<file path="config.mk">
export PLATFORM = ihp-sg13g2
export DESIGN_NAME = alu_operand_stage_flat
export DESIGN_NICKNAME = d
export VERILOG_FILES = /design/src/rtl/mips_pkg.sv /design/src/rtl/alu_operand_stage_if.sv /design/src/rtl/alu_operand_stage_forward.sv /design/src/rtl/alu_operand_stage.sv /design/src/flat_wrapper.sv
export SDC_FILE = /design/constraint.sdc
export NUM_CORES = 1
export LEC_CHECK = 0
export BUFFER_PORTS_ARGS = -buffer_cell sg13g2_buf_2
export CAP_MARGIN = 10
export CELL_PAD_IN_SITES_DETAIL_PLACEMENT = 2
export CELL_PAD_IN_SITES_GLOBAL_PLACEMENT = 2
export CORE_UTILIZATION = 29
export DETAILED_ROUTE_END_ITERATION = 8
export HOLD_SLACK_MARGIN = 0.1
export MAX_ROUTING_LAYER = Metal4
export PLACE_DENSITY = 0.88
export SLEW_MARGIN = 20
export SYNTH_ARGS = -nofsm -noshare
export SYNTH_HDL_FRONTEND = slang
export SYNTH_HIERARCHICAL = 1
export SYNTH_SLANG_ARGS = --single-unit
</file>
<file path="constraint.sdc">
create_clock -name in_clk -period 1.33 [get_ports in_clk]
set_input_delay 0.133 -clock in_clk [delete_from_list [all_inputs] [get_ports in_clk]]
set_output_delay 0.133 -clock in_clk [all_outputs]
set_load 0.01 [all_outputs]
</file>
<file path="src/rtl/mips_pkg.sv">
// Shared encodings for the MIPS datapath operand-select logic.
package mips_pkg;

    // Operand B source selection
    typedef enum logic [1:0] {
        B_RT    = 2'b00,
        B_SEXT  = 2'b01,
        B_ZEXT  = 2'b10,
        B_UPPER = 2'b11
    } b_mode_e;

    // Operand A source selection
    typedef enum logic {
        A_RS    = 1'b0,
        A_SHAMT = 1'b1
    } a_mode_e;

    // Register 0 is hard-wired and never a forwarding target
    localparam int unsigned REG_ZERO = 0;

endpackage

</file>
<file path="src/rtl/alu_operand_stage_if.sv">
// Operand request / result bundle between decode, the operand stage and the ALU.
interface alu_operand_stage_if #(
    parameter int DATA_W  = 32,
    parameter int IMM_W   = 16,
    parameter int SHAMT_W = 5,
    parameter int REG_AW  = 5
);
    logic                in_valid;
    logic                out_ready;
    logic [DATA_W-1:0]   in_rs_data;
    logic [DATA_W-1:0]   in_rt_data;
    logic [REG_AW-1:0]   in_rs_addr;
    logic [REG_AW-1:0]   in_rt_addr;
    logic [IMM_W-1:0]    in_imm;
    logic [SHAMT_W-1:0]  in_shamt;
    logic                in_a_mode;
    logic [1:0]          in_b_mode;
    logic                in_ex_wen;
    logic                in_mem_wen;
    logic [REG_AW-1:0]   in_ex_waddr;
    logic [REG_AW-1:0]   in_mem_waddr;
    logic [DATA_W-1:0]   in_ex_wdata;
    logic [DATA_W-1:0]   in_mem_wdata;
    logic                in_flush;
    logic                in_ready;
    logic                out_valid;
    logic [DATA_W-1:0]   out_a;
    logic [DATA_W-1:0]   out_b;
    logic [DATA_W-1:0]   out_store_data;

    modport master (
        output in_valid, in_rs_data, in_rt_data, in_rs_addr, in_rt_addr,
               in_imm, in_shamt, in_a_mode, in_b_mode,
               in_ex_wen, in_mem_wen, in_ex_waddr, in_mem_waddr,
               in_ex_wdata, in_mem_wdata, in_flush, in_ready,
        input  out_ready, out_valid, out_a, out_b, out_store_data
    );

    modport slave (
        input  in_valid, in_rs_data, in_rt_data, in_rs_addr, in_rt_addr,
               in_imm, in_shamt, in_a_mode, in_b_mode,
               in_ex_wen, in_mem_wen, in_ex_waddr, in_mem_waddr,
               in_ex_wdata, in_mem_wdata, in_flush, in_ready,
        output out_ready, out_valid, out_a, out_b, out_store_data
    );

endinterface

</file>
<file path="src/rtl/alu_operand_stage_forward.sv">
// Combinational EX/MEM bypass for one source register; EX wins over MEM, r0 never bypassed.
module operand_forward
    import mips_pkg::*;
#(
    parameter int DATA_W = 32,
    parameter int REG_AW = 5
) (
    input  logic [REG_AW-1:0] in_addr,
    input  logic [DATA_W-1:0] in_rf_data,
    input  logic              in_ex_wen,
    input  logic [REG_AW-1:0] in_ex_waddr,
    input  logic [DATA_W-1:0] in_ex_wdata,
    input  logic              in_mem_wen,
    input  logic [REG_AW-1:0] in_mem_waddr,
    input  logic [DATA_W-1:0] in_mem_wdata,
    output logic [DATA_W-1:0] out_data
);

    logic not_zero;
    assign not_zero = (in_addr != REG_AW'(REG_ZERO));

    // Priority select: youngest producer (EX) first, then MEM, then register file
    always_comb begin
        out_data = in_rf_data;
        if (not_zero && in_ex_wen && (in_ex_waddr == in_addr)) begin
            out_data = in_ex_wdata;
        end else if (not_zero && in_mem_wen && (in_mem_waddr == in_addr)) begin
            out_data = in_mem_wdata;
        end
    end

endmodule

</file>
<file path="src/rtl/alu_operand_stage.sv">
// ALU operand-select stage: forwarding, A/B source muxing and a valid/ready pipeline register.
module alu_operand_stage
    import mips_pkg::*;
#(
    parameter int DATA_W  = 32,
    parameter int IMM_W   = 16,
    parameter int SHAMT_W = 5,
    parameter int REG_AW  = 5
) (
    input  logic                in_clk,
    input  logic                in_rst_n,
    alu_operand_stage_if.slave  bus
);

    logic [DATA_W-1:0] fwd_rs;
    logic [DATA_W-1:0] fwd_rt;
    logic [DATA_W-1:0] a_d, b_d, st_d;
    logic [DATA_W-1:0] a_q, b_q, st_q;
    logic              valid_d, valid_q;
    logic              load;
    b_mode_e           b_mode;
    a_mode_e           a_mode;

    operand_forward #(.DATA_W(DATA_W), .REG_AW(REG_AW)) u_fwd_rs (
        .in_addr      (bus.in_rs_addr),
        .in_rf_data   (bus.in_rs_data),
        .in_ex_wen    (bus.in_ex_wen),
        .in_ex_waddr  (bus.in_ex_waddr),
        .in_ex_wdata  (bus.in_ex_wdata),
        .in_mem_wen   (bus.in_mem_wen),
        .in_mem_waddr (bus.in_mem_waddr),
        .in_mem_wdata (bus.in_mem_wdata),
        .out_data     (fwd_rs)
    );

    operand_forward #(.DATA_W(DATA_W), .REG_AW(REG_AW)) u_fwd_rt (
        .in_addr      (bus.in_rt_addr),
        .in_rf_data   (bus.in_rt_data),
        .in_ex_wen    (bus.in_ex_wen),
        .in_ex_waddr  (bus.in_ex_waddr),
        .in_ex_wdata  (bus.in_ex_wdata),
        .in_mem_wen   (bus.in_mem_wen),
        .in_mem_waddr (bus.in_mem_waddr),
        .in_mem_wdata (bus.in_mem_wdata),
        .out_data     (fwd_rt)
    );

    assign a_mode        = a_mode_e'(bus.in_a_mode);
    assign b_mode        = b_mode_e'(bus.in_b_mode);
    assign bus.out_ready = !valid_q || bus.in_ready;
    assign load          = bus.in_valid && bus.out_ready && !bus.in_flush;

    // Next-state: capture on load, drain on downstream accept, flush dominates both
    always_comb begin
        a_d     = a_q;
        b_d     = b_q;
        st_d    = st_q;
        valid_d = valid_q;
        if (bus.in_flush) begin
            valid_d = 1'b0;
        end else if (load) begin
            valid_d = 1'b1;
            a_d     = (a_mode == A_SHAMT) ? DATA_W'(bus.in_shamt) : fwd_rs;
            st_d    = fwd_rt;
            case (b_mode)
                B_RT:    b_d = fwd_rt;
                B_SEXT:  b_d = {{(DATA_W-IMM_W){bus.in_imm[IMM_W-1]}}, bus.in_imm};
                B_ZEXT:  b_d = DATA_W'(bus.in_imm);
                B_UPPER: b_d = DATA_W'(bus.in_imm) << IMM_W;
                default: b_d = fwd_rt;
            endcase
        end else if (bus.in_ready) begin
            valid_d = 1'b0;
        end
    end

    // Pipeline register, cleared asynchronously so a reset drops any held operation
    always_ff @(posedge in_clk or negedge in_rst_n) begin
        if (!in_rst_n) begin
            valid_q <= 1'b0;
            a_q     <= '0;
            b_q     <= '0;
            st_q    <= '0;
        end else begin
            valid_q <= valid_d;
            a_q     <= a_d;
            b_q     <= b_d;
            st_q    <= st_d;
        end
    end

    assign bus.out_valid      = valid_q;
    assign bus.out_a          = a_q;
    assign bus.out_b          = b_q;
    assign bus.out_store_data = st_q;

endmodule
</file>
<file path="src/flat_wrapper.sv">
// flat-port wrapper written by rule: the top's interface ports become plain ports
module alu_operand_stage_flat import mips_pkg::*;
#(
    parameter int DATA_W  = 32,
    parameter int IMM_W   = 16,
    parameter int SHAMT_W = 5,
    parameter int REG_AW  = 5
)
  (in_clk, in_rst_n, bus_in_valid, bus_in_rs_data, bus_in_rt_data, bus_in_rs_addr, bus_in_rt_addr, bus_in_imm, bus_in_shamt, bus_in_a_mode, bus_in_b_mode, bus_in_ex_wen, bus_in_mem_wen, bus_in_ex_waddr, bus_in_mem_waddr, bus_in_ex_wdata, bus_in_mem_wdata, bus_in_flush, bus_in_ready, bus_out_ready, bus_out_valid, bus_out_a, bus_out_b, bus_out_store_data);
  alu_operand_stage_if #(.DATA_W(DATA_W), .IMM_W(IMM_W), .SHAMT_W(SHAMT_W), .REG_AW(REG_AW)) bus_i ();
  input  logic in_clk;
  input  logic in_rst_n;
  input wire logic [$bits(bus_i.in_valid)-1:0] bus_in_valid;
  input wire logic [$bits(bus_i.in_rs_data)-1:0] bus_in_rs_data;
  input wire logic [$bits(bus_i.in_rt_data)-1:0] bus_in_rt_data;
  input wire logic [$bits(bus_i.in_rs_addr)-1:0] bus_in_rs_addr;
  input wire logic [$bits(bus_i.in_rt_addr)-1:0] bus_in_rt_addr;
  input wire logic [$bits(bus_i.in_imm)-1:0] bus_in_imm;
  input wire logic [$bits(bus_i.in_shamt)-1:0] bus_in_shamt;
  input wire logic [$bits(bus_i.in_a_mode)-1:0] bus_in_a_mode;
  input wire logic [$bits(bus_i.in_b_mode)-1:0] bus_in_b_mode;
  input wire logic [$bits(bus_i.in_ex_wen)-1:0] bus_in_ex_wen;
  input wire logic [$bits(bus_i.in_mem_wen)-1:0] bus_in_mem_wen;
  input wire logic [$bits(bus_i.in_ex_waddr)-1:0] bus_in_ex_waddr;
  input wire logic [$bits(bus_i.in_mem_waddr)-1:0] bus_in_mem_waddr;
  input wire logic [$bits(bus_i.in_ex_wdata)-1:0] bus_in_ex_wdata;
  input wire logic [$bits(bus_i.in_mem_wdata)-1:0] bus_in_mem_wdata;
  input wire logic [$bits(bus_i.in_flush)-1:0] bus_in_flush;
  input wire logic [$bits(bus_i.in_ready)-1:0] bus_in_ready;
  output wire logic [$bits(bus_i.out_ready)-1:0] bus_out_ready;
  output wire logic [$bits(bus_i.out_valid)-1:0] bus_out_valid;
  output wire logic [$bits(bus_i.out_a)-1:0] bus_out_a;
  output wire logic [$bits(bus_i.out_b)-1:0] bus_out_b;
  output wire logic [$bits(bus_i.out_store_data)-1:0] bus_out_store_data;
  assign bus_i.in_valid = bus_in_valid;
  assign bus_i.in_rs_data = bus_in_rs_data;
  assign bus_i.in_rt_data = bus_in_rt_data;
  assign bus_i.in_rs_addr = bus_in_rs_addr;
  assign bus_i.in_rt_addr = bus_in_rt_addr;
  assign bus_i.in_imm = bus_in_imm;
  assign bus_i.in_shamt = bus_in_shamt;
  assign bus_i.in_a_mode = bus_in_a_mode;
  assign bus_i.in_b_mode = bus_in_b_mode;
  assign bus_i.in_ex_wen = bus_in_ex_wen;
  assign bus_i.in_mem_wen = bus_in_mem_wen;
  assign bus_i.in_ex_waddr = bus_in_ex_waddr;
  assign bus_i.in_mem_waddr = bus_in_mem_waddr;
  assign bus_i.in_ex_wdata = bus_in_ex_wdata;
  assign bus_i.in_mem_wdata = bus_in_mem_wdata;
  assign bus_i.in_flush = bus_in_flush;
  assign bus_i.in_ready = bus_in_ready;
  assign bus_out_ready = bus_i.out_ready;
  assign bus_out_valid = bus_i.out_valid;
  assign bus_out_a = bus_i.out_a;
  assign bus_out_b = bus_i.out_b;
  assign bus_out_store_data = bus_i.out_store_data;
  alu_operand_stage #(.DATA_W(DATA_W), .IMM_W(IMM_W), .SHAMT_W(SHAMT_W), .REG_AW(REG_AW)) u_core (.in_clk(in_clk), .in_rst_n(in_rst_n), .bus(bus_i));
endmodule
</file>
After elaboration in Yosys (flattened, before gate mapping)
Index checks and enable logic that the tools add are counted.
{"block": "word_totals", "elab_cells": 39, "output_inout_bits": 98, "input_bits": 179, "reg_bits": 97}
{"block": "op_classes", "eq_ne": 7, "mux": 9, "n_reduce_logical": 18, "bitwise_logic": 1}
{"operator": "$mux W32", "n": 5}
{"operator": "$pmux W32 S4", "n": 1}
{"operator": "$eq A5 B5 Y1", "n": 4}
{"operator": "$logic_and A1 B1 Y1", "n": 10}
{"operator": "$reduce_bool A5 Y1", "n": 2}
{"operator": "$eq A2 B2 Y1 const B", "n": 2}
{"operator": "$mux W1", "n": 3}
{"operator": "$reduce_bool A3 Y1", "n": 1}
{"operator": "$eq A2 B1 Y1 const B", "n": 1}
{"operator": "$logic_not A1 Y1", "n": 2}
{"operator": "$logic_not A2 Y1", "n": 1}
{"operator": "$reduce_and A2 Y1", "n": 1}
{"operator": "$logic_or A1 B1 Y1", "n": 1}
{"operator": "$not A1 Y1", "n": 1}

Longest topological paths before layout
Gate-level depths: netlist of the first run.
{"block": "logic_depth", "ltp_word": 6, "ltp_mapped": 10, "depth_no_buf": 7}

Hierarchy
Netlist of the first run, hierarchy kept.
{"module": "alu_operand_stage", "area_each_um2": 8050.5, "instances": 1, "cells_per_inst": 361, "seq_area_each_um2": 4751.9}
{"module": "operand_forward", "area_each_um2": 2628.5, "instances": 2, "cells_per_inst": 279, "seq_area_each_um2": 0.0}

Worst setup path after synthesis of the first run
OpenSTA, ideal clock, no wires.
{"block": "synth_path", "kind": "input-to-reg", "startpoint": "input bus_in_rt_addr[3]", "endpoint": "register u_core.b_q[15] (netlist: u_core/bus.out_b[15])", "setup_slack_ps": 23, "setup_ps": 125, "n_path_buf": 1, "cell_stages": 8, "required_ps": 1205, "t_arrival_ps": 1183, "cell_sequence": "xor2_1 -> nor4_2 -> buf_8 -> a21o_1 -> a22oi_1 -> mux2_1 -> a22oi_1 -> a21oi_1"}
{"block": "synth_between", "elab_chain_cells": 6}
{"item": "from (decl)", "line_no": "flat_wrapper.sv:17", "text": "input wire logic [$bits(bus_i.in_rt_addr)-1:0] bus_in_rt_addr;"}
{"item": "$reduce_bool A5 Y1", "line_no": "alu_operand_stage_forward.sv:20", "text": "assign not_zero = (in_addr != REG_AW'(REG_ZERO));"}
{"item": "$logic_and A1 B1 Y1 (2 in series)", "line_no": "alu_operand_stage_forward.sv:27", "text": "end else if (not_zero && in_mem_wen && (in_mem_waddr == in_addr)) begin"}
{"item": "$mux W32", "line_no": "alu_operand_stage_forward.sv:27"}
{"item": "$mux W32 *", "line_no": "alu_operand_stage_forward.sv:25", "text": "if (not_zero && in_ex_wen && (in_ex_waddr == in_addr)) begin"}
{"item": "via u_core.fwd_rt[15]", "line_no": "alu_operand_stage.sv:16", "text": "logic [DATA_W-1:0] fwd_rt;"}
{"item": "$pmux W32 S4 *", "line_no": "alu_operand_stage.sv:65", "text": "case (b_mode)"}
{"item": "to (signal assigned)", "line_no": "alu_operand_stage.sv:82", "text": "b_q <= '0;"}
{"item": "to (signal assigned)", "line_no": "alu_operand_stage.sv:87", "text": "b_q <= b_d;"}
{"item": "to (decl)", "line_no": "alu_operand_stage.sv:18", "text": "logic [DATA_W-1:0] a_q, b_q, st_q;"}
Mark *: on every way through the listed nets, which the timed path passes. The rest lies on a longest branch.
A chain may end at the register's enable or synchronous reset.

Worst setup path in the final report of the first run
{"block": "layout_path", "startpoint": "input bus_in_rt_addr[3]", "endpoint": "register u_core.b_q[5] (netlist: u_core/bus.out_b[5])"}
Same word-level chain as after synthesis.

==> qor.yml, run 1 <==
cts:
  cts_max_level: 4
  cts_tree: "done"
  clock_sinks: 97
  path_clk_slew_ns: 0.03
  insertion_delay_ns: 0.31
  clockRootBuffer: "buf_8"
  cts_made_buffers: 17
  clockBufferDepth: 2
hold_path:
  hold_end: "u_core/bus.out_a[3]"
  whs_path_depth: 3
  min_path_type: "input port to flip-flop"
  hold_start: "bus_in_shamt[3]"
detailed_routing:
  vias: 8924
  wl_metal2_um: 28100
  dr_wl_metal4_um: 2830
  firstDrtPassIters: 5
  wl_per_cell_um: 38.6
  drc: 0
  wl_metal3_um: 22500
  drtAntennaViolNets: 0
  finalWirelength_um: 53500
  drt_iter0_markers: 644
  vias_per_cell: 6.43
layout:
  nFillCells: 3112
  fin_nets: 1553
  drive_gt1_share_pct: 29.3
  area_growth_pct: 39.2
  diodes: 0
logic_synthesis:
  syn_inst: 919
  ys_seq_area_share_pct: 35.7
  synth_cell_types: 24
  ys_seq_elements: 97
  synth_nets: 1098
  ys.flop_type: "dfrbpq_1"
  syn_area_um2: 13300
  yosys_warnings: 6
  synth_area_per_cell_um2: 14.5
timing:
  clock.fmax_mhz: 721
  timing.hold.ws_ns: 0.117
  hold_viol_final: 0
  setup_viol: 1
  slew_violations: 0
  worstMarginPinSlew_ns: 0.260
  final.setup_skew_ns: 0.0143
  period_share_pct: 104
  layout_min_cycle_time_ns: 1.39
  fin_ws_ns: -0.0563
  tns_ns: -0.0563
  relSlewSlack_pct: 89.6
  drv_fanout: 1
global_route:
  grt_start_max_net_pins: 17
  grt_overflow_total: 0
  grtUsageTotal_pct: 15.2
  antenna_found_initial: 0
  grt_pass1_vias: 9420
  grt_pass1_wl_um: 75900
worst_setup_path:
  r2r_end: "u_core/bus.out_valid"
  crit_path_max_fanout: 8
  worstPathArrival_ns: 1.56
  r2r_slack_ns: 0.17
  r2r_start: "u_core/bus.out_valid"
  crit_path_start_kind: "input port"
  reg2regPathDepth: 4
  crit_start: "bus_in_rt_addr[3]"
  worstPathRequired_ns: 1.50
  worst-setup-path-type: "input port to flip-flop"
  crit_path_end_kind: "flip-flop"
floorplanning:
  ios: 277
  die-area_um2: 62100
  fp-row-count: 56
  nWellTaps: 0
  die_w_um: 249
  core_region_area_um2: 45200
  start_util_pct: 29.4
  chipHeight_um: 249
flow_run:
  drv_cap: 0
placement:
  portBuffers: 276
  hpwl_um: 45000
  gp_congestion: 0.663
power:
  cellPowerDensity_nw_per_um2: 533
  vdd_ir_drop_max_mv: 18.3
  p_leak_nw: 1770
run_status:
  violations: "max-fanout violations, negative setup slack"
  status: "finished, violations left"
==> how the worst max path moves through the flow <==
stage / end / slack [ns] / cells after the start
4_1_cts: u_core/bus.out_b[15] / 0.01 / 11
3_5_place_dp: u_core/bus.out_b[14] / -0.35 / 11
3_3_place_gp: u_core/bus.out_b[5] / -0.19 / 10
2_1_floorplan: u_core/bus.out_b[15] / 0.02 / 8
6_report: u_core/bus.out_b[5] / -0.06 / 10
5_1_grt: u_core/bus.out_b[5] / -0.09 / 10
==> flip-flops by register name, summed over array words and instances (netlist names) <==
| name | cells |
|---|---|
| u_core/bus.out_valid | 1 |
| u_core/bus.out_a | 32 |
| u_core/bus.out_b | 32 |
| u_core/bus.out_store_data | 32 |
==> worst max-delay path, cell delays in order <==
cell and delay, ns:
buf_2 0.08, xor2_1 0.14, buf_4 0.14, buf_1 0.16, nor4_2 0.22, a22oi_1 0.15, a22oi_1 0.19, mux2_1 0.15
a22oi_1 0.07, a21oi_1 0.12
==> area by class of cell <==
class	instances	area (um^2)	area share, %
clock buffer	17	749	4.04
timing repair buffer	534	5360	28.9
inverter	151	822	4.43
clock inverter	15	81.6	0.440
sequential	97	4750	25.6
multi-input combinational	573	6770	36.5
==> cells by family (layout without fill, tap and decap cells) <==
family          Yosys count  after routing  synth area share (%)
simple gates            194            194                  13.9
mux                      85             85                  11.6
xor+xnor                 16             16                  1.75
flops                    97             97                  35.7
compound gates          278            278                  23.2
buf+inv                 249            717                  13.9
==> cell usage after synthesis, drive strengths merged (4+ instances only) <==
master  instances  area [um^2]
inv           151          822
dfrbpq         97         4750
a22oi         175         1900
a21oi          35          318
nor4           70          827
xor2           16          232
mux2           85         1540
buf            98         1030
and2           18          163
or2             4         36.3
a21o           64          813
nor2b          29          270
a221oi          4         58.1
nand2          69          504
==> layout by cell type, fill, tap and decap left out, types with 19 or more instances in the layout <==
master         instances
buf_2                324
a22oi_1              175
inv_1                166
buf_1                142
dfrbpq_1              97
mux2_1                85
nand2_1               68
a21o_1                64
nor4_1                59
buf_8                 35
a21oi_1               35
nor2b_1               26
dlygate4sd3_1         19
==> layer usage <==
metal	share of wire (%)	track usage (%)	vias to the layer above
Metal3	42	16.3	261
Metal4	5.3	0.791	0
Metal5	0	-	-
Metal2	53	28.2	4405
Metal1	-	-	4258
==> power by group <==
| part | switching, mW | internal [mW] |
|---|---|---|
| sequential | 0.193 | 4.52 |
| combinational | 1.18 | 1.12 |
| clock | 1.03 | 1.84 |
==> timing repair <==
action / CTS / global route
gates resized for setup: 1 / 7
pin swaps: 1 / 1
hold endpoints to repair: 11 / 7
setup buffers: 1 / 1
cloned: 0 / 0
setup endpoints to repair: 2 / 17
hold buffers: 12 / 7
==> through the flow <==
stage / util, % / total power, mW / cell area, um^2 / worst slack (ns) / std cells
2_1_floorplan: - / 5.70 / 13300 / 0.0226 / 919
3_3_place_gp: 38.3 / 6.86 / 17300 / -0.195 / 1332
3_5_place_dp: 38.3 / 6.98 / 17300 / -0.347 / 1334
4_1_cts: 40.6 / 9.91 / 18400 / 0.00965 / 1379
5_1_grt: 41.0 / 10.3 / 18500 / -0.0918 / 1387
6_report: 41.0 / 9.89 / 18500 / -0.0563 / 1387
Note: power is estimated with default switching activity, not from simulation.
==> run 2: changes to the inputs <==
--- a/config.mk
+++ b/config.mk
@@ -6,15 +6,14 @@
 export NUM_CORES = 1
 export LEC_CHECK = 0
 export BUFFER_PORTS_ARGS = -buffer_cell sg13g2_buf_2
-export CAP_MARGIN = 10
 export CELL_PAD_IN_SITES_DETAIL_PLACEMENT = 2
 export CELL_PAD_IN_SITES_GLOBAL_PLACEMENT = 2
 export CORE_UTILIZATION = 29
 export DETAILED_ROUTE_END_ITERATION = 8
 export HOLD_SLACK_MARGIN = 0.1
 export MAX_ROUTING_LAYER = Metal4
-export PLACE_DENSITY = 0.88
-export SLEW_MARGIN = 20
+export PLACE_DENSITY_LB_ADDON = 0.1
+export SLEW_MARGIN = 10
 export SYNTH_ARGS = -nofsm -noshare
 export SYNTH_HDL_FRONTEND = slang
 export SYNTH_HIERARCHICAL = 1
==> run 2 against run 1 <==
The flow finishes with violations (max-fanout violations). Clock skew shrank 0.0093 ns. Setup slack better by 0.094 ns. Clock power grew 2%. Critical endpoint is now u_core/bus.out_b[9]. Sequential power about the same. Sequential cell count is the same. Sequential share of layout area fell by 0.40 points. Routed wire length down 5.6%. Register-to-register slack about the same. Non-clock buffer count grew 24. Largest cell class unchanged. Combinational power hardly changed. Core utilization grew 0.64 points. Design area up 1.6%.
==> qor.yml, run 2 (synthesis gave the netlist of run 1 again) <==
layout:
  final_common_cell: "buf_2"
  stdcell_count: 1411
  fin_nets: 1577
  nFillCells: 3150
  final_cell_mix: "buf_2, a22oi_1, inv_1"
  drive_gt1_share_pct: 29.6
  diodes: 0
  final_area_um2: 18800
  area_growth_pct: 41.4
timing:
  relSlewSlack_pct: 89.0
  clock.fmax_mhz: 774
  hold_viol_final: 0
  tns_ns: 0
  period_share_pct: 97.1
  final.setup_skew_ns: 0.00499
  slew_violations: 0
  worstMarginPinSlew_ns: 0.275
  layout_min_cycle_time_ns: 1.29
  drv_fanout: 1
  timing.hold.ws_ns: 0.117
  setup_viol: 0
global_route:
  grt_overflow_total: 0
  metal4_usage_pct: 0.0490
  antenna_found_initial: 0
  grt_start_max_net_pins: 17
  grt_pass1_wl_um: 72800
  grtUsageTotal_pct: 14.6
  metal2_usage_pct: 24.6
  grt_pass1_vias: 9582
  grt-busiest-layer: "Metal2"
  gr-usage-metal3_pct: 18.1
worst_setup_path:
  worst-setup-path-type: "input port to flip-flop"
  worstPathRequired_ns: 1.51
  crit_path_end_kind: "flip-flop"
  reg2regPathDepth: 4
  max_stage_delay_ns: 0.17
  worstPathCellList: "buf_2, xor2_1, buf_1, nor4_2, buf_8, buf_8, a21o_1, a22oi_1, buf_2, mux2_1, a22oi_1, a21oi_1"
  crit_path_max_fanout: 8
  cpMaxStageDelayCell: "nor4_2"
  worstPathArrival_ns: 1.47
  crit_path_start_kind: "input port"
floorplanning:
  die_w_um: 249
  ios: 277
  die-area_um2: 62100
  fp-row-count: 56
  nWellTaps: 0
  chipHeight_um: 249
  core_region_area_um2: 45200
  start_util_pct: 29.4
cts:
  cts_tree: "done"
  path_clk_slew_ns: 0.03
  cts_max_level: 4
  clock_sinks: 97
  cts_made_buffers: 17
  clockRootBuffer: "buf_8"
  insertion_delay_ns: 0.30
  clockBufferDepth: 2
run_status:
  violations: "max-fanout violations"
  status: "finished, violations left"
detailed_routing:
  wl_metal3_um: 24000
  dr_wl_metal4_um: 723
  finalWirelength_um: 50500
  vias_per_cell: 5.91
  wl_per_cell_um: 35.8
  drtAntennaViolNets: 0
  firstDrtPassIters: 4
  wl_metal2_um: 25800
  drt_iter0_markers: 466
  drc: 0
  vias: 8334
placement:
  place_inst: 1348
  placed_area_um2: 17400
  portBuffers: 276
  hpwl_um: 42700
  gp_congestion: 0.688
power:
  p_leak_nw: 1740
  vdd_ir_drop_max_mv: 16.9
  total_power_mw: 9.92
  cellPowerDensity_nw_per_um2: 527
hold_path:
  min_path_type: "input port to flip-flop"
  whs_path_depth: 3
flow_run:
  drv_cap: 0
-- run 2: cell count changes in the layout (fill, tap and decap cells not counted) --
| cell | previous run | this run |
|---|---|---|
| buf_1 | 142 | 151 |
| buf_8 | 35 | 44 |
| buf_4 | 13 | 20 |
| nor4_1 | 59 | 62 |
| nor4_2 | 11 | 8 |
| buf_16 | 18 | 17 |
| buf_2 | 324 | 325 |
| dlygate4sd3_1 | 19 | 18 |
| nor2b_1 | 26 | 27 |
| nor2b_2 | 3 | 2 |
-- run 2: per-stage QoR --
stage	setup slack [ns]	utilization, %
after floorplan	0.0226	-
after global placement	-0.316	38.5
after detailed placement	-0.413	38.5
after CTS	0.00104	41.1
after global routing	-0.00357	41.6
final	0.0382	41.6
-- run 2: what timing repair did --
action                                  4_1_cts  5_1_grt
hold endpoints to repair                     19        0
endpoints found under the setup margin        7       23
gates cloned                                  0        0
pin swaps                                     5       15
hold buffers                                 18        0
gates resized for setup                       4       20
setup buffers                                 2       11
-- run 2: routing by layer --
| metal | share of wire [%] | vias to the layer above |
|---|---|---|
| Metal2 | 51 | 3937 |
| Metal3 | 48 | 99 |
| Metal4 | 1.4 | 0 |
| Metal5 | 0 | - |
| Metal1 | - | 4298 |
-- run 2: cell type report --
cell class	count	area, um^2	area share, %
Inverter	151	822	4.37
Sequential cell	97	4750	25.2
Timing Repair Buffer	558	5690	30.2
Clock buffer	17	749	3.98
Multi-Input combinational cell	573	6740	35.8
Clock inverter	15	81.6	0.434
-- run 2: final timing paths --
check                                          start                            to  slack (ns)
worst max-delay path               bus_in_rt_addr[3]           u_core/bus.out_b[9]        0.04
worst min-delay path                  bus_in_imm[10]          u_core/bus.out_b[10]        0.12
worst max register to register  u_core/bus.out_valid          u_core/bus.out_valid        0.18
worst min register to register   u_core/bus.out_b[8]           u_core/bus.out_b[8]        0.28
max in group asynchronous                   in_rst_n  u_core/bus.out_store_data[4]        0.66
min in group asynchronous                   in_rst_n           u_core/bus.out_a[2]        0.14
-- run 2: where the power goes --
group / switching [mW] / internal (mW) / total, mW
Combinational: 1.13 / 1.17 / 2.30
Clock: 1.08 / 1.84 / 2.92
Sequential: 0.184 / 4.52 / 4.70
Total: 2.39 / 7.53 / 9.92
-- run 2: critical path: cells and delay by family --
kind,cells,cell delay (ns)
AO/OA/AOI/OAI,4,0.38
buffers and inverters,5,0.51
AND/OR/NAND/NOR,1,0.17
multiplexers,1,0.13
XOR/XNOR,1,0.13
==> run 3: changes to the inputs <==
--- a/config.mk
+++ b/config.mk
@@ -6,7 +6,7 @@
 export NUM_CORES = 1
 export LEC_CHECK = 0
 export BUFFER_PORTS_ARGS = -buffer_cell sg13g2_buf_2
-export CELL_PAD_IN_SITES_DETAIL_PLACEMENT = 2
+export CELL_PAD_IN_SITES_DETAIL_PLACEMENT = 1
 export CELL_PAD_IN_SITES_GLOBAL_PLACEMENT = 2
 export CORE_UTILIZATION = 29
 export DETAILED_ROUTE_END_ITERATION = 8
==> run 3 against run 2 <==
The flow still finishes with violations (max-fanout violations). Die area unchanged. Critical endpoint is now u_core/bus.out_b[8]. Clock skew up 0.012 ns. Largest power group unchanged. Setup slack better by 0.016 ns.
==> qor.yml, run 3 (synthesis gave the netlist of run 1 again) <==
run_status:
  status: "finished, violations left"
  violations: "max-fanout violations"
cts:
  clock_sinks: 97
  insertion_delay_ns: 0.31
  cts_tree: "done"
  clockBufferDepth: 2
  cts_made_buffers: 17
  clockRootBuffer: "buf_8"
  path_clk_slew_ns: 0.03
  cts_max_level: 4
timing:
  drv_fanout: 1
  worstMarginPinSlew_ns: 0.287
  clock.fmax_mhz: 783
  layout_min_cycle_time_ns: 1.28
  tns_ns: 0
  slew_violations: 0
  final.setup_skew_ns: 0.0165
  hold_viol_final: 0
  period_share_pct: 96.0
  grt_setup_unrepaired: "yes"
  relSlewSlack_pct: 88.5
  fin_ws_ns: 0.0537
  setup_viol: 0
layout:
  diodes: 0
  fin_nets: 1578
  stdcell_count: 1412
  final_common_cell: "buf_2"
  drive_gt1_share_pct: 29.1
  area_growth_pct: 41.2
  final_area_um2: 18800
  final_cell_mix: "buf_2, a22oi_1, inv_1"
floorplanning:
  core_region_area_um2: 45200
  fp-row-count: 56
  start_util_pct: 29.4
  die_w_um: 249
  ios: 277
  nWellTaps: 0
  chipHeight_um: 249
  die-area_um2: 62100
power:
  p_leak_nw: 1650
  cellPowerDensity_nw_per_um2: 524
  vdd_ir_drop_max_mv: 14.7
detailed_routing:
  drtAntennaViolNets: 0
  vias_per_cell: 5.89
  drc: 0
  firstDrtPassIters: 5
  vias: 8311
  drt_iter0_markers: 387
  wl_per_cell_um: 34.0
  finalWirelength_um: 48100
worst_setup_path:
  crit_start: "bus_in_rt_addr[2]"
  worstPathRequired_ns: 1.52
  crit_path_end_kind: "flip-flop"
  crit_path_max_fanout: 8
  worst-setup-path-type: "input port to flip-flop"
  r2r_slack_ns: 0.20
  crit_path_start_kind: "input port"
  r2r_start: "u_core/bus.out_valid"
  worstPathArrival_ns: 1.47
global_route:
  grt_pass1_wl_um: 69200
  grt_start_max_net_pins: 17
  antenna_found_initial: 0
  grt_pass1_vias: 9398
  grt_overflow_total: 0
  grtUsageTotal_pct: 13.9
hold_path:
  min_path_type: "input port to flip-flop"
  hold_start: "bus_in_ex_wdata[23]"
placement:
  portBuffers: 276
  placed_area_um2: 17400
  place_inst: 1348
  gp_congestion: 0.688
  dp_slack_ns: -0.390
  hpwl_um: 41100
flow_run:
  drv_cap: 0
## run 3: changes by cell type in the layout (fill, tap and decap cells not counted)
cell / before / now
nor4_1: 62 / 63
buf_4: 20 / 23
buf_1: 151 / 150
dlygate4sd3_1: 18 / 26
buf_8: 44 / 37
buf_2: 325 / 323
nor4_2: 8 / 7
## run 3: layout make-up
class / instances / area [um^2]
fill: 3294 / 26400
sequential: 97 / 4750
multi-input combinational: 573 / 6730
inverter: 151 / 822
clock inverter: 15 / 81.6
timing repair buffer: 559 / 5670
clock buffer: 17 / 749
## run 3: stage by stage
stage	power (mW)	hold slack (ns)	util, %
6_report	9.86	0.185	41.6
3_3_place_gp	6.91	0.259	38.5
2_1_floorplan	5.70	0.186	-
4_1_cts	9.92	0.107	41.0
3_5_place_dp	6.93	0.267	38.5
5_1_grt	10.3	0.140	41.6
## run 3: path summary, 6_finish.rpt
check | to | cells after the start
setup / recovery | u_core/bus.out_b[8] | 12
hold / removal | u_core/bus.out_store_data[23] | 4
setup reg to reg | u_core/bus.out_valid | 4
hold reg to reg | u_core/bus.out_b[8] | 2
max in group asynchronous | u_core/bus.out_store_data[9] | 4
min in group asynchronous | u_core/bus.out_a[2] | 2
## run 3: per-layer routing
metal	GRT usage, %	wire (um)
Metal2	22.9	23900
Metal3	17.8	23600
Metal4	0.00700	603
Metal5	-	0
## run 3: timing repair
| action | CTS | global route |
|---|---|---|
| endpoints found under the hold margin | 18 | 8 |
| setup endpoints to repair | 3 | 13 |
| pin swaps | 3 | 11 |
| resized for setup | 2 | 15 |
| hold buffers | 17 | 9 |
| setup buffers | 2 | 5 |
## run 3: worst max-delay path, cell delays in order
cell      delay, ns
buf_2          0.07
buf_2          0.08
nor4_2         0.03
a221oi_1       0.19
buf_4          0.17
buf_4          0.12
buf_2          0.09
a21o_1         0.10
a22oi_1        0.14
mux2_1         0.17
a22oi_1        0.09
a21oi_1        0.08
## run 3: where the power goes
group	switching, mW	total, mW	internal [mW]
Sequential	0.179	4.70	4.52
Clock	1.07	2.91	1.84
Combinational	1.09	2.25	1.15
Total	2.34	9.86	7.51
